--- src/rtl/pc_unit_pkg.sv ---
// pc_unit shared definitions: widths, vectors, FSM encoding.
// Imported by the next-PC calculator and the PC sequencer top.
package pc_unit_pkg;

  localparam int XLEN = 32;

  localparam logic [XLEN-1:0] RESET_VEC = 32'h0000_0000;
  localparam logic [XLEN-1:0] TRAP_VEC  = 32'h0000_0100;
  localparam logic [XLEN-1:0] SEQ_STEP  = 32'd4;

  typedef enum logic [1:0] {
    ST_RST  = 2'b00,
    ST_RUN  = 2'b01,
    ST_HALT = 2'b10,
    ST_TRAP = 2'b11
  } pc_state_e;

  // A redirect target is unusable when it is not word aligned in bit 1.
  function automatic logic tgt_misaligned(
    input logic [XLEN-1:0] tgt
  );
    return tgt[1];
  endfunction

endpackage

--- src/rtl/pc_unit_next_pc_calc.sv ---
// next_pc_calc: selects sequential, branch or jump target.
// Purely combinational; flags misaligned redirect targets.
module next_pc_calc
  import pc_unit_pkg::*;
(
  input  logic [XLEN-1:0] i_pc,
  input  logic [XLEN-1:0] i_imm,
  input  logic [XLEN-1:0] i_rs1,
  input  logic            i_branch,
  input  logic            i_jal,
  input  logic            i_jalr,
  input  logic            i_zero,
  output logic [XLEN-1:0] o_next_pc,
  output logic            o_misalign
);

  logic [XLEN-1:0] w_seq;
  logic [XLEN-1:0] w_rel;
  logic [XLEN-1:0] w_jsum;
  logic [XLEN-1:0] w_jtgt;
  logic            w_take;
  logic            w_redir;

  assign w_seq  = i_pc + SEQ_STEP;
  assign w_rel  = i_pc + i_imm;
  assign w_jsum = i_rs1 + i_imm;
  assign w_jtgt = {w_jsum[XLEN-1:1], 1'b0};
  assign w_take = i_branch & i_zero;

  // Several control bits may be high at once; jalr wins, then jal.
  always_comb begin
    o_next_pc = w_seq;
    w_redir   = 1'b0;
    priority case (1'b1)
      i_jalr: begin
        o_next_pc = w_jtgt;
        w_redir   = 1'b1;
      end
      i_jal: begin
        o_next_pc = w_rel;
        w_redir   = 1'b1;
      end
      w_take: begin
        o_next_pc = w_rel;
        w_redir   = 1'b1;
      end
      default: begin
        o_next_pc = w_seq;
        w_redir   = 1'b0;
      end
    endcase
  end

  assign o_misalign = w_redir & tgt_misaligned(o_next_pc);

endmodule

--- src/rtl/pc_unit.sv ---
// pc_unit: PC register, fetch handshake, trap/halt FSM and
// retired-instruction counter for the single-cycle core.
module pc_unit
  import pc_unit_pkg::*;
#(
  parameter logic [31:0] RESET_VECTOR = RESET_VEC,
  parameter logic [31:0] TRAP_VECTOR  = TRAP_VEC
) (
  input  logic        sys_clk,
  input  logic        sys_rst_n,
  input  logic        branch,
  input  logic        jal,
  input  logic        jalr,
  input  logic        zero,
  input  logic [31:0] imm,
  input  logic [31:0] rs1,
  input  logic        stall,
  input  logic        halt_req,
  input  logic        resume,
  input  logic        if_ack,
  output logic [31:0] pc,
  output logic [31:0] pc_plus4,
  output logic        if_req,
  output logic        trap,
  output logic [31:0] trap_pc,
  output logic [31:0] instret,
  output logic [1:0]  state
);

  pc_state_e   r_state;
  logic [31:0] r_pc;
  logic [31:0] r_trap_pc;
  logic [31:0] r_instret;
  logic        r_if_req;
  logic        r_trap;

  logic [31:0] w_next_pc;
  logic        w_misalign;
  logic        w_fire;

  next_pc_calc u_npc (
    .i_pc       (r_pc),
    .i_imm      (imm),
    .i_rs1      (rs1),
    .i_branch   (branch),
    .i_jal      (jal),
    .i_jalr     (jalr),
    .i_zero     (zero),
    .o_next_pc  (w_next_pc),
    .o_misalign (w_misalign)
  );

  assign w_fire = (r_state == ST_RUN) & r_if_req
                & if_ack & ~stall;

  always_ff @(posedge sys_clk or negedge sys_rst_n) begin
    if (!sys_rst_n) begin
      r_state   <= ST_RST;
      r_pc      <= RESET_VECTOR;
      r_trap_pc <= '0;
      r_instret <= '0;
      r_if_req  <= 1'b0;
      r_trap    <= 1'b0;
    end else begin
      r_trap <= 1'b0;
      unique case (r_state)
        ST_RST: begin
          r_state  <= ST_RUN;
          r_if_req <= 1'b1;
        end
        ST_RUN: begin
          if (w_fire) begin
            r_instret <= r_instret + 32'd1;
            // A faulting redirect beats a pending halt request.
            if (w_misalign) begin
              r_pc      <= TRAP_VECTOR;
              r_trap_pc <= w_next_pc;
              r_trap    <= 1'b1;
              r_state   <= ST_TRAP;
              r_if_req  <= 1'b0;
            end else begin
              r_pc <= w_next_pc;
              if (halt_req) begin
                r_state  <= ST_HALT;
                r_if_req <= 1'b0;
              end
            end
          end
        end
        ST_HALT: begin
          if (resume) begin
            r_state  <= ST_RUN;
            r_if_req <= 1'b1;
          end
        end
        ST_TRAP: begin
          r_state  <= ST_RUN;
          r_if_req <= 1'b1;
        end
      endcase
    end
  end

  assign pc       = r_pc;
  assign pc_plus4 = r_pc + 32'd4;
  assign if_req   = r_if_req;
  assign trap     = r_trap;
  assign trap_pc  = r_trap_pc;
  assign instret  = r_instret;
  assign state    = r_state;

endmodule

--- config.mk ---
export PLATFORM = ihp-sg13g2
export DESIGN_NAME = pc_unit
export DESIGN_NICKNAME = d
export VERILOG_FILES = /design/src/rtl/pc_unit_pkg.sv /design/src/rtl/pc_unit_next_pc_calc.sv /design/src/rtl/pc_unit.sv
export SDC_FILE = /design/constraint.sdc
export NUM_CORES = 1
export LEC_CHECK = 0
export ABC_AREA = 0
export BUFFER_PORTS_ARGS = -buffer_cell sg13g2_buf_2
export CORE_MARGIN = 20
export CORE_UTILIZATION = 41
export DETAILED_ROUTE_END_ITERATION = 8
export GPL_ROUTABILITY_DRIVEN = 1
export PLACE_DENSITY = 0.64
export SLEW_MARGIN = 5
export SYNTH_ARGS = -nofsm -noshare
export SYNTH_HDL_FRONTEND = slang
export SYNTH_HIERARCHICAL = 1
export SYNTH_SLANG_ARGS = --single-unit
--- constraint.sdc ---
create_clock -name sys_clk -period 3.26 [get_ports sys_clk]
set_input_delay 0.652 -clock sys_clk [delete_from_list [all_inputs] [get_ports sys_clk]]
set_output_delay 0.652 -clock sys_clk [all_outputs]
set_load 0.05 [all_outputs]
# == After elaboration in Yosys (flattened, before gate mapping) ==
# Index checks and enable logic that the tools add are counted.
# classes
addsub,4
eq_ne,6
mux,20
n_bitwise,6
n_reduce_logical,5
# ops
cell,n
$mux 32,4
$add 32x32->32,2
$add 32x1->32 const B,1
$add 32x3->32 const B,1
$mux 1,10
$mux 2,4
$pmux 2 s3,1
$reduce_and 3->1,2
$and 1x1->1,5
$eq 2x2->1 const B,2
$ne 2x2->1 const B,2
$ne 3x2->1 const B,1
$pmux 1 s3,1
$eq 2x1->1 const B,1
$logic_not 2->1,1
$reduce_and 2->1,1
$reduce_or 2->1,1
$not 1->1,1
# word_totals
ff_bits,100
inputBits,74
out_inout_bits,132
wordCells,47

# == Logic depth before layout (Yosys ltp) ==
# Gate-level depths: netlist (run 1).
# depth
ltp_word,8
ltp_mapped,19
ltp_nobuf,15

# == Hierarchy ==
# Netlist (run 1), hierarchy kept.
# modules_own_cells
module,n_inst,cells_per_inst,area_each_um2,seq_area_each_um2
pc_unit,1,423,8578.5,4898.9
next_pc_calc,1,741,7474.5,0.0

# == Worst setup path after synthesis (run 1) ==
# OpenSTA, ideal clock, no wires.
# synth_timing
path_kind,input to register
startpoint,input port imm[3]
endpoint,register r_trap_pc[31] (netlist: trap_pc[31])
setup_time_ps,123
arrival_ps,2651
required_ps,3137
slack_ps,485
stages,15
n_path_buf,1
path_cell_list,buf_16 a21o_1 a221oi_1 nor4_2 or4_2 a21oi_1 o21ai_1 a221oi_1 o21ai_1 nand2_1 a221oi_1 o21ai_1 a21o_1 nand4_1 mux2_1
# synth_between
elab_chain_len,4
word_cells_on_any_way,5
classes_between,2 x add/sub; 3 x mux
# synth_lines
item,line,text
"start, declared",pc_unit.sv:15,"input logic [31:0] imm,"
$add 32x32->32,pc_unit_next_pc_calc.sv:25,assign w_rel = i_pc + i_imm;
$mux 32 (2 in a row),pc_unit_next_pc_calc.sv:34,priority case (1'b1)
$mux 32 *,pc_unit_next_pc_calc.sv:34,
via w_next_pc[31],pc_unit.sv:37,logic [31:0] w_next_pc;
"end signal, assigned",pc_unit.sv:77,r_trap_pc <= w_next_pc;
"end, declared",pc_unit.sv:32,logic [31:0] r_trap_pc;
# Mark *: on every way through the listed nets, which the timed path passes. The rest lies on a longest branch.
# A chain may end at the register's enable or synchronous reset.

# == Worst setup path after layout (run 1) ==
# layout_timing
startpoint,input port imm[8]
endpoint,register r_pc[30] (netlist: pc[30])
# layout_between
elab_chain_len,5
word_cells_on_any_way,6
classes_between,2 x add/sub; 4 x mux
# layout_lines
item,line,text
$add 32x32->32,pc_unit_next_pc_calc.sv:25,
$mux 32 (2 in a row),pc_unit_next_pc_calc.sv:34,
$mux 32 *,pc_unit_next_pc_calc.sv:34,
via w_next_pc[30],pc_unit.sv:37,
$mux 32 *,pc_unit.sv:75,if (w_misalign) begin
"end signal, assigned",pc_unit.sv:82,r_pc <= w_next_pc;
"end, declared",pc_unit.sv:31,logic [31:0] r_pc;
# Marks and branches as above.

==> flow_summary.ini, run 1 <==
[timing]
tightest_slew_ns = 0.3952
setup_viol = 0
final.min_clock_period_ns = 2.946
fanout_violations = 1
fin_tns_setup_ns = 0
hold_violations = 0
slew_viol_final = 0
clock_skew_ns = 0.004569
rsz0062_at_grt = no
fin_crit_sh_pct = 90.37
slew_headroom_pct = 84.24
fmax_ghz = 0.3394

[synthesis]
synth_nets = 1238
synth_top_area_share_pct = 30.52
synth-warning-count = 4
yosys.area.top_type = dfrbpq_1
synth_seq_cells = 100
yosysSeqAreaShare_pct = 30.52
netlist_top_cells_area = dfrbpq_1 (31%), xnor2_1 (12%), o21ai_1 (6.8%)
synth_area_um2 = 16050
synth_cell_types = 40
synth_area_per_cell_um2 = 13.79
syn_inst = 1164

[floorplanning]
core_um2 = 38030
die_y_um = 237.9
fp.dieW_um = 237.9
taps = 0
ios = 206
fp-row-count = 51
start_util_pct = 42.21
die_area_um2 = 56580

[layout]
layout_commonest_cell = buf_2
finalNetCount = 1461
antenna_cells = 0
synthToLayoutAreaGrowth_pct = 14.32
layout-drive-gt1-share_pct = 17.25
fin_cells = 1397
final_cell_mix = buf_2 (205), nand2_1 (131), xnor2_1 (129)
fillCellCount = 2349

[detailed_routing]
num_vias = 8529
wl_um = 38970
antenna_left = 0
routedWlPerCell_um = 27.89
first_pass_iters = 5
vias_per_cell = 6.105
route.detailed.drc = 0
dr.first_iter.drc_count = 458

[global_route]
antenna_found_initial = 0
grt_max_degree = 17
overflow = 0
grt_usage_pct = 9.012
grt_pass1_wl_um = 59760
grt_pass1_vias = 8582

[clock_network]
clk_latency_ns = 0.30
cts.clk_slew.worst_paths_ns = 0.03
cts_sinks = 100
ctsHtreeMaxLevel = 4
cts_made_buffers = 17
cts_root_buf = buf_8
holdBufCountCts = 0
cts_buffer_depth = 2
postCtsSetupBuffers = 0
cts_resized = 0
cts_tree = done

[power]
ir_worst_vdd_v = 0.009346
p_leak_nw = 1313
power_density_nw_per_um2 = 373.0

[setup_path]
end_kind = flop
startpoint_type = input pin
worstPathMaxFanout = 7
path_class = input pin to flop
critPathRequiredTime_ns = 3.43
critical_path_arrival_ns = 3.12

[placement]
place_hpwl_um = 32120
dp.cells = 1368
routabilityCongestion = 0.5659
port_buffers = 205

[min_path]
hold_path.class = flop to flop

[job]
maxCapViolCount = 0

[outcome]
violations = max-fanout violations
status = finished, violations left
## cells by family (layout without fill, tap and decap cells)
group / count (synthesis) / after routing / share of synthesized area [%]
flops: 100 / 100 / 30.52
mux: 35 / 35 / 3.956
simple gates: 455 / 455 / 25.56
buf+inv: 153 / 386 / 8.726
compound gates: 242 / 242 / 15.06
xor+xnor: 179 / 179 / 16.19
## cells in the mapped netlist, drive strengths merged
| library cell | count |
|---|---|
| nand3b | 8 |
| nor4 | 9 |
| nand2b | 43 |
| a22oi | 21 |
| and3 | 12 |
| nor3 | 27 |
| nor2 | 65 |
| xor2 | 50 |
| and4 | 16 |
| nand3 | 52 |
| nor2b | 5 |
| inv | 43 |
| a21oi | 58 |
| nand2 | 132 |
| a21o | 27 |
| xnor2 | 129 |
| o21ai | 121 |
| nand4 | 26 |
| a221oi | 15 |
| or2 | 26 |
| buf | 110 |
| and2 | 28 |
| dfrbpq | 100 |
| or3 | 4 |
| or4 | 2 |
| mux2 | 35 |
## registers in the layout, indices dropped and copies added (netlist names)
signal	cells
if_req	1
instret	32
pc	32
state	2
trap	1
trap_pc	32
## worst paths after layout
path | from | slack, ns | depth (start not counted) | to
setup / recovery | imm[8] | 0.31 | 16 | pc[30]
hold / removal | instret[31] | 0.28 | 1 | instret[31]
setup reg to reg | pc[2] | 0.52 | 14 | trap_pc[31]
hold reg to reg | instret[31] | 0.28 | 1 | instret[31]
max in group asynchronous | sys_rst_n | 1.96 | 4 | instret[16]
min in group asynchronous | sys_rst_n | 0.61 | 1 | pc[27]
## final cells by class
class,instances,area (um2),share of cell area (%)
Clock inverter,12,65.32,0.3559
Inverter,43,234.1,1.275
Timing Repair Buffer,314,2651,14.44
Sequential cell,100,4899,26.69
Multi-Input combinational cell,911,9754,53.15
Clock buffer,17,749.3,4.083
## worst max-delay path, cell delays in order
cell	delay (ns)
buf_2	0.10
xnor2_1	0.15
or4_1	0.25
nor4_2	0.17
or4_2	0.20
nand2_2	0.09
a221oi_1	0.19
a221oi_1	0.18
o21ai_1	0.17
nand3_1	0.13
a221oi_1	0.25
o21ai_1	0.17
xnor2_1	0.13
mux2_1	0.13
nand2b_1	0.06
o21ai_1	0.08
## power breakdown
| group | internal, mW | total (mW) | switching, mW |
|---|---|---|---|
| Clock | 0.746 | 1.16 | 0.413 |
| Sequential | 2.22 | 2.47 | 0.255 |
| Combinational | 1.09 | 3.21 | 2.12 |
| Total | 4.05 | 6.85 | 2.79 |
## stage by stage
| step | hold WS, ns | area [um2] | utilization, % | setup WS [ns] | total power, mW |
|---|---|---|---|---|---|
| after CTS | 0.2794 | 18350 | 48.26 | 0.3462 | 6.892 |
| final | 0.2785 | 18350 | 48.26 | 0.3140 | 6.846 |
| after global routing | 0.2982 | 18350 | 48.26 | 0.1042 | 7.222 |
| after global placement | 0.2681 | 17540 | 46.11 | 0.1139 | 5.694 |
| after detailed placement | 0.2711 | 17540 | 46.11 | 0.04284 | 5.711 |
| after floorplan | 0.4059 | 16050 | - | 0.4854 | 4.837 |
## routing by layer
layer   global-route usage (%)  wire, um
Metal5                       0         0
Metal4                       0       815
Metal3                   14.90     17820
Metal2                   21.87     20330
(Power assumes the default switching activity.)
==> run 2, diff against run 1 <==
PLACE_DENSITY = not set   (was 0.64)
RECOVER_POWER = 25   (was not set)
==> run 2 against run 1 <==
Via count about the same; worst hold slack got worse by 0.0031 ns; clock-buffer cell count unchanged; the run still ends with max-fanout violations unresolved.
==> flow_summary.ini, run 2 (synthesis results as in run 1) <==
[outcome]
status = finished, violations left
violations = max-fanout violations

[floorplanning]
start_util_pct = 42.21
fp.dieW_um = 237.9
fp-row-count = 51
core_um2 = 38030
taps = 0
ios = 206
die_area_um2 = 56580
die_y_um = 237.9

[clock_network]
cts_root_buf = buf_8
cts.clk_slew.worst_paths_ns = 0.03
cts_sinks = 100
cts_resized = 0
cts_tree = done
ctsHtreeMaxLevel = 4
holdBufCountCts = 0
cts_made_buffers = 17
clk_latency_ns = 0.30
cts_buffer_depth = 2
postCtsSetupBuffers = 0

[detailed_routing]
num_vias = 8524
routedWlPerCell_um = 28.06
first_pass_iters = 4
antenna_left = 0
route.detailed.drc = 0
vias_per_cell = 6.102
dr.first_iter.drc_count = 538
wl_um = 39200

[setup_path]
rr_startpoint = pc[5]
crit_slowest_cell = or4_2
r2r-end = trap_pc[31]
crit_start = imm[0]
path_cells = buf_2 -> a21o_1 -> a221oi_1 -> nor4_2 -> or4_2 -> a21oi_1 -> o21ai_1 -> a221oi_1 -> o21ai_1 -> nand2_1 -> a221oi_1 -> o21ai_1 -> a21o_1 -> nand4_1 -> mux2_1
critical_path_arrival_ns = 3.11
crit_buf_inv = 1
critPathRequiredTime_ns = 3.44
crit_family = compound AO/OA/AOI/OAI gates
path_class = input pin to flop
endpoint = trap_pc[31]
worstPathMaxFanout = 6
end_kind = flop
startpoint_type = input pin
cp.depth = 15
r2r_cells = 14
cp_slowest_stage_delay_ns = 0.32
r2r_slack_ns = 0.48

[layout]
layout-drive-gt1-share_pct = 16.68
fin_cells = 1397
layout_commonest_cell = buf_2
final_cell_mix = buf_2 (197), nand2_1 (131), xnor2_1 (129)
fillCellCount = 2369
final_util_pct = 48.22
synthToLayoutAreaGrowth_pct = 14.23
antenna_cells = 0
finalNetCount = 1461
final_area_um2 = 18340

[min_path]
hold_path.class = flop to flop

[power]
p_sw_share_pct = 41.01
p_clk_share_pct = 16.7
p_leak_nw = 1310
ir_worst_vdd_v = 0.008482
p_seq_share_pct = 36.5
internal_power_mw = 4.040
power_density_nw_per_um2 = 373.6
p_switching_mw = 2.810
power_mw = 6.852
combinationalPowerShare_pct = 46.8

[timing]
fin_tns_setup_ns = 0
clock_skew_ns = 0.007533
fin_crit_sh_pct = 90.12
rsz0062_at_grt = no
final.min_clock_period_ns = 2.938
slew_viol_final = 0
fanout_violations = 1
slew_headroom_pct = 80.96
setup_viol = 0
tightest_slew_ns = 0.4775
fmax_ghz = 0.3404
hold_violations = 0

[placement]
routabilityCongestion = 0.5669
port_buffers = 205
place_hpwl_um = 32300
dp.cells = 1368
place_area_um2 = 17540

[global_route]
grt_pass1_vias = 8473
antenna_found_initial = 0
grt_pass1_wl_um = 59260
grt_max_degree = 17
overflow = 0
grt_usage_pct = 8.918

[job]
maxCapViolCount = 0
-- run 2: worst min path at each step --
stage | to | start | slack, ns | cells past startpoint
floorplan | instret[31] | instret[31] | 0.41 | 1
global placement | instret[31] | instret[31] | 0.27 | 1
detailed placement | instret[31] | instret[31] | 0.27 | 1
CTS | instret[31] | instret[31] | 0.28 | 1
global route | instret[31] | instret[31] | 0.29 | 1
finish | instret[31] | instret[31] | 0.28 | 1
-- run 2: power groups by stage --
stage | combinational [mW] | clock (mW) | sequential, mW
final | 3.21 | 1.15 | 2.50
after global routing | 3.44 | 1.22 | 2.55
after CTS | 3.22 | 1.17 | 2.51
after detailed placement | 3.21 | 0 | 2.52
after global placement | 3.19 | 0 | 2.52
after floorplan | 1.73 | 0 | 3.10
-- run 2: area by class of cell --
class / count / area (um2) / share of cell area, %
sequential: 100 / 4899 / 26.71
timing repair buffer: 314 / 2636 / 14.38
inverter: 43 / 234.1 / 1.276
multi-input combinational: 911 / 9754 / 53.19
clock inverter: 12 / 65.32 / 0.3562
clock buffer: 17 / 749.3 / 4.086
-- run 2: stage by stage --
stage	hold slack, ns	setup slack (ns)
2_1_floorplan	0.4059	0.4854
3_3_place_gp	0.2671	0.09718
3_5_place_dp	0.2718	0.02159
4_1_cts	0.2794	0.3381
5_1_grt	0.2941	0.1546
6_report	0.2754	0.3220
-- run 2: per-layer routing --
layer | vias to the layer above | wire, um | share of wire, % | global-route usage, %
Metal2 | 3882 | 20420 | 52 | 21.95
Metal4 | 0 | 935 | 2.4 | 0.02287
Metal1 | 4461 | - | - | -
Metal3 | 181 | 17850 | 46 | 14.49
Metal5 | - | 0 | 0 | 0
==> run 3, diff against run 2 <==
clock period = 3.55 ns   (was 3.26 ns; I/O delays follow)
==> run 3 against run 2 <==
The flow still finishes with violations (max-fanout violations); sequential share of layout area rose by 0.064 points; worst hold slack improved by 0.0078 ns; first-iteration DRC count fell by 11%; critical path depth did not move; setup slack improved by 0.16 ns; largest cell class unchanged; routed wire length fell by 1.8%; sequential cell count did not move; combinational power fell by 8.7%; cell count fell by 0.50%; clock power fell by 9%; sequential power fell by 8.8%; global-route usage barely moved.
==> flow_summary.ini, run 3 (synthesis results as in run 1) <==
[setup_path]
crit_buf_inv = 1
r2r-end = pc[30]
crit_start = imm[0]
startpoint_type = input pin
worstPathMaxFanout = 6
path_class = input pin to flop
end_kind = flop
cp_slowest_stage_delay_ns = 0.33
crit_slowest_cell = or4_2
path_cells = buf_2 -> a21o_1 -> a221oi_1 -> nor4_2 -> or4_2 -> a21oi_1 -> o21ai_1 -> a221oi_1 -> o21ai_1 -> nand2_1 -> a221oi_1 -> o21ai_1 -> a21o_1 -> nand4_1 -> mux2_1
r2r_cells = 16
critPathRequiredTime_ns = 3.72
critical_path_arrival_ns = 3.24
crit_family = compound AO/OA/AOI/OAI gates
r2r_slack_ns = 0.81
endpoint = trap_pc[31]
rr_startpoint = pc[2]
cp.depth = 15

[placement]
routabilityCongestion = 0.5666
port_buffers = 205
dp.cells = 1361
place_hpwl_um = 31780
place_area_um2 = 17490

[timing]
fanout_violations = 1
setup_viol = 0
slew_viol_final = 0
final.min_clock_period_ns = 3.072
tightest_slew_ns = 0.4029
slew_headroom_pct = 83.93
fin_crit_sh_pct = 86.53
hold_violations = 0
fin_tns_setup_ns = 0
fmax_ghz = 0.3255
rsz0062_at_grt = no
clock_skew_ns = 0.01888

[global_route]
antenna_found_initial = 0
grt.metal4_usage_pct = 0.06860
grt_pass1_wl_um = 59390
busiest_layer = Metal2
overflow = 0
grt_pass1_vias = 8500
use_metal3_pct = 14.80
grt_use_metal2_pct = 21.41
grt_max_degree = 17
grt_usage_pct = 8.898

[floorplanning]
die_area_um2 = 56580
core_um2 = 38030
fp-row-count = 51
taps = 0
fp.dieW_um = 237.9
ios = 206
start_util_pct = 42.21
die_y_um = 237.9

[layout]
fillCellCount = 2355
fin_cells = 1390
multi_input_area_um2 = 9754
final_util_pct = 48.10
layout-drive-gt1-share_pct = 17.05
regArea_um2 = 4899
layout_commonest_cell = buf_2
synthToLayoutAreaGrowth_pct = 13.96
antenna_cells = 0
final_cell_mix = buf_2 (201), nand2_1 (131), xnor2_1 (129)
finalNetCount = 1454
final_area_um2 = 18290

[clock_network]
cts_made_buffers = 17
clk_latency_ns = 0.31
cts_root_buf = buf_8
postCtsSetupBuffers = 0
holdBufCountCts = 0
cts_resized = 0
cts.clk_slew.worst_paths_ns = 0.03
ctsHtreeMaxLevel = 4
cts_tree = done
cts_sinks = 100
cts_buffer_depth = 2

[power]
p_leak_nw = 1322
power_mw = 6.263
ir_worst_vdd_v = 0.006186
power_density_nw_per_um2 = 342.4

[detailed_routing]
first_pass_iters = 4
wl_um = 38480
num_vias = 8501
antenna_left = 0
routedWlPerCell_um = 27.69
route.detailed.drc = 0
vias_per_cell = 6.116
dr.first_iter.drc_count = 479

[outcome]
violations = max-fanout violations
status = finished, violations left

[job]
maxCapViolCount = 0

[min_path]
hold_path.class = flop to flop
[run 3: changes by cell type in the layout (fill, tap and decap cells not counted)]
cell and delta:
buf_1 -11, buf_2 +4
[run 3: worst min path at each step]
stage / endpoint / cells after the start / slack [ns] / startpoint
after floorplan: instret[31] / 1 / 0.41 / instret[31]
after global placement: instret[31] / 1 / 0.27 / instret[31]
after detailed placement: instret[31] / 1 / 0.28 / instret[31]
after CTS: instret[31] / 1 / 0.28 / instret[31]
after global routing: instret[31] / 1 / 0.30 / instret[31]
final: instret[31] / 1 / 0.28 / instret[31]
[run 3: layer usage]
metal | share of wire, % | vias to the layer above | wire [um]
Metal5 | 0.10 | - | 40
Metal4 | 2.1 | 4 | 801
Metal3 | 45 | 168 | 17430
Metal2 | 53 | 3881 | 20210
Metal1 | - | 4448 | -
[run 3: report_power, final]
part / internal [mW] / total, mW / switching, mW
clock network: 0.685 / 1.05 / 0.368
logic: 0.991 / 2.93 / 1.94
registers: 2.03 / 2.28 / 0.247
[run 3: worst reg2reg max path, stage by stage, from the launching register on]
cell and delay (ns):
dfrbpq_1 0.29, buf_1 0.21, nor2_1 0.06, nor3_1 0.20, nor2_1 0.09, o21ai_1 0.16
a221oi_1 0.22, nor2_2 0.16, o21ai_1 0.15, a221oi_1 0.22, o21ai_1 0.13, and4_1 0.11
nor4_1 0.19, xnor2_1 0.13, mux2_1 0.13, nand2b_1 0.06, o21ai_1 0.07
[run 3: area by class of cell]
| type | instances | share of cell area (%) |
|---|---|---|
| multi-input cells | 911 | 53.32 |
| flip-flops and latches | 100 | 26.78 |
| repair buffers | 307 | 14.17 |
| clock buffers | 17 | 4.096 |
| inverters | 43 | 1.279 |
| clock inverters | 12 | 0.3570 |
[run 3: through the flow]
step | hold slack, ns | worst slack (ns)
final | 0.2832 | 0.4783
after global routing | 0.3037 | 0.2856
after CTS | 0.2838 | 0.5063
after detailed placement | 0.2760 | 0.1990
after global placement | 0.2669 | 0.2607
after floorplan | 0.4059 | 0.7174
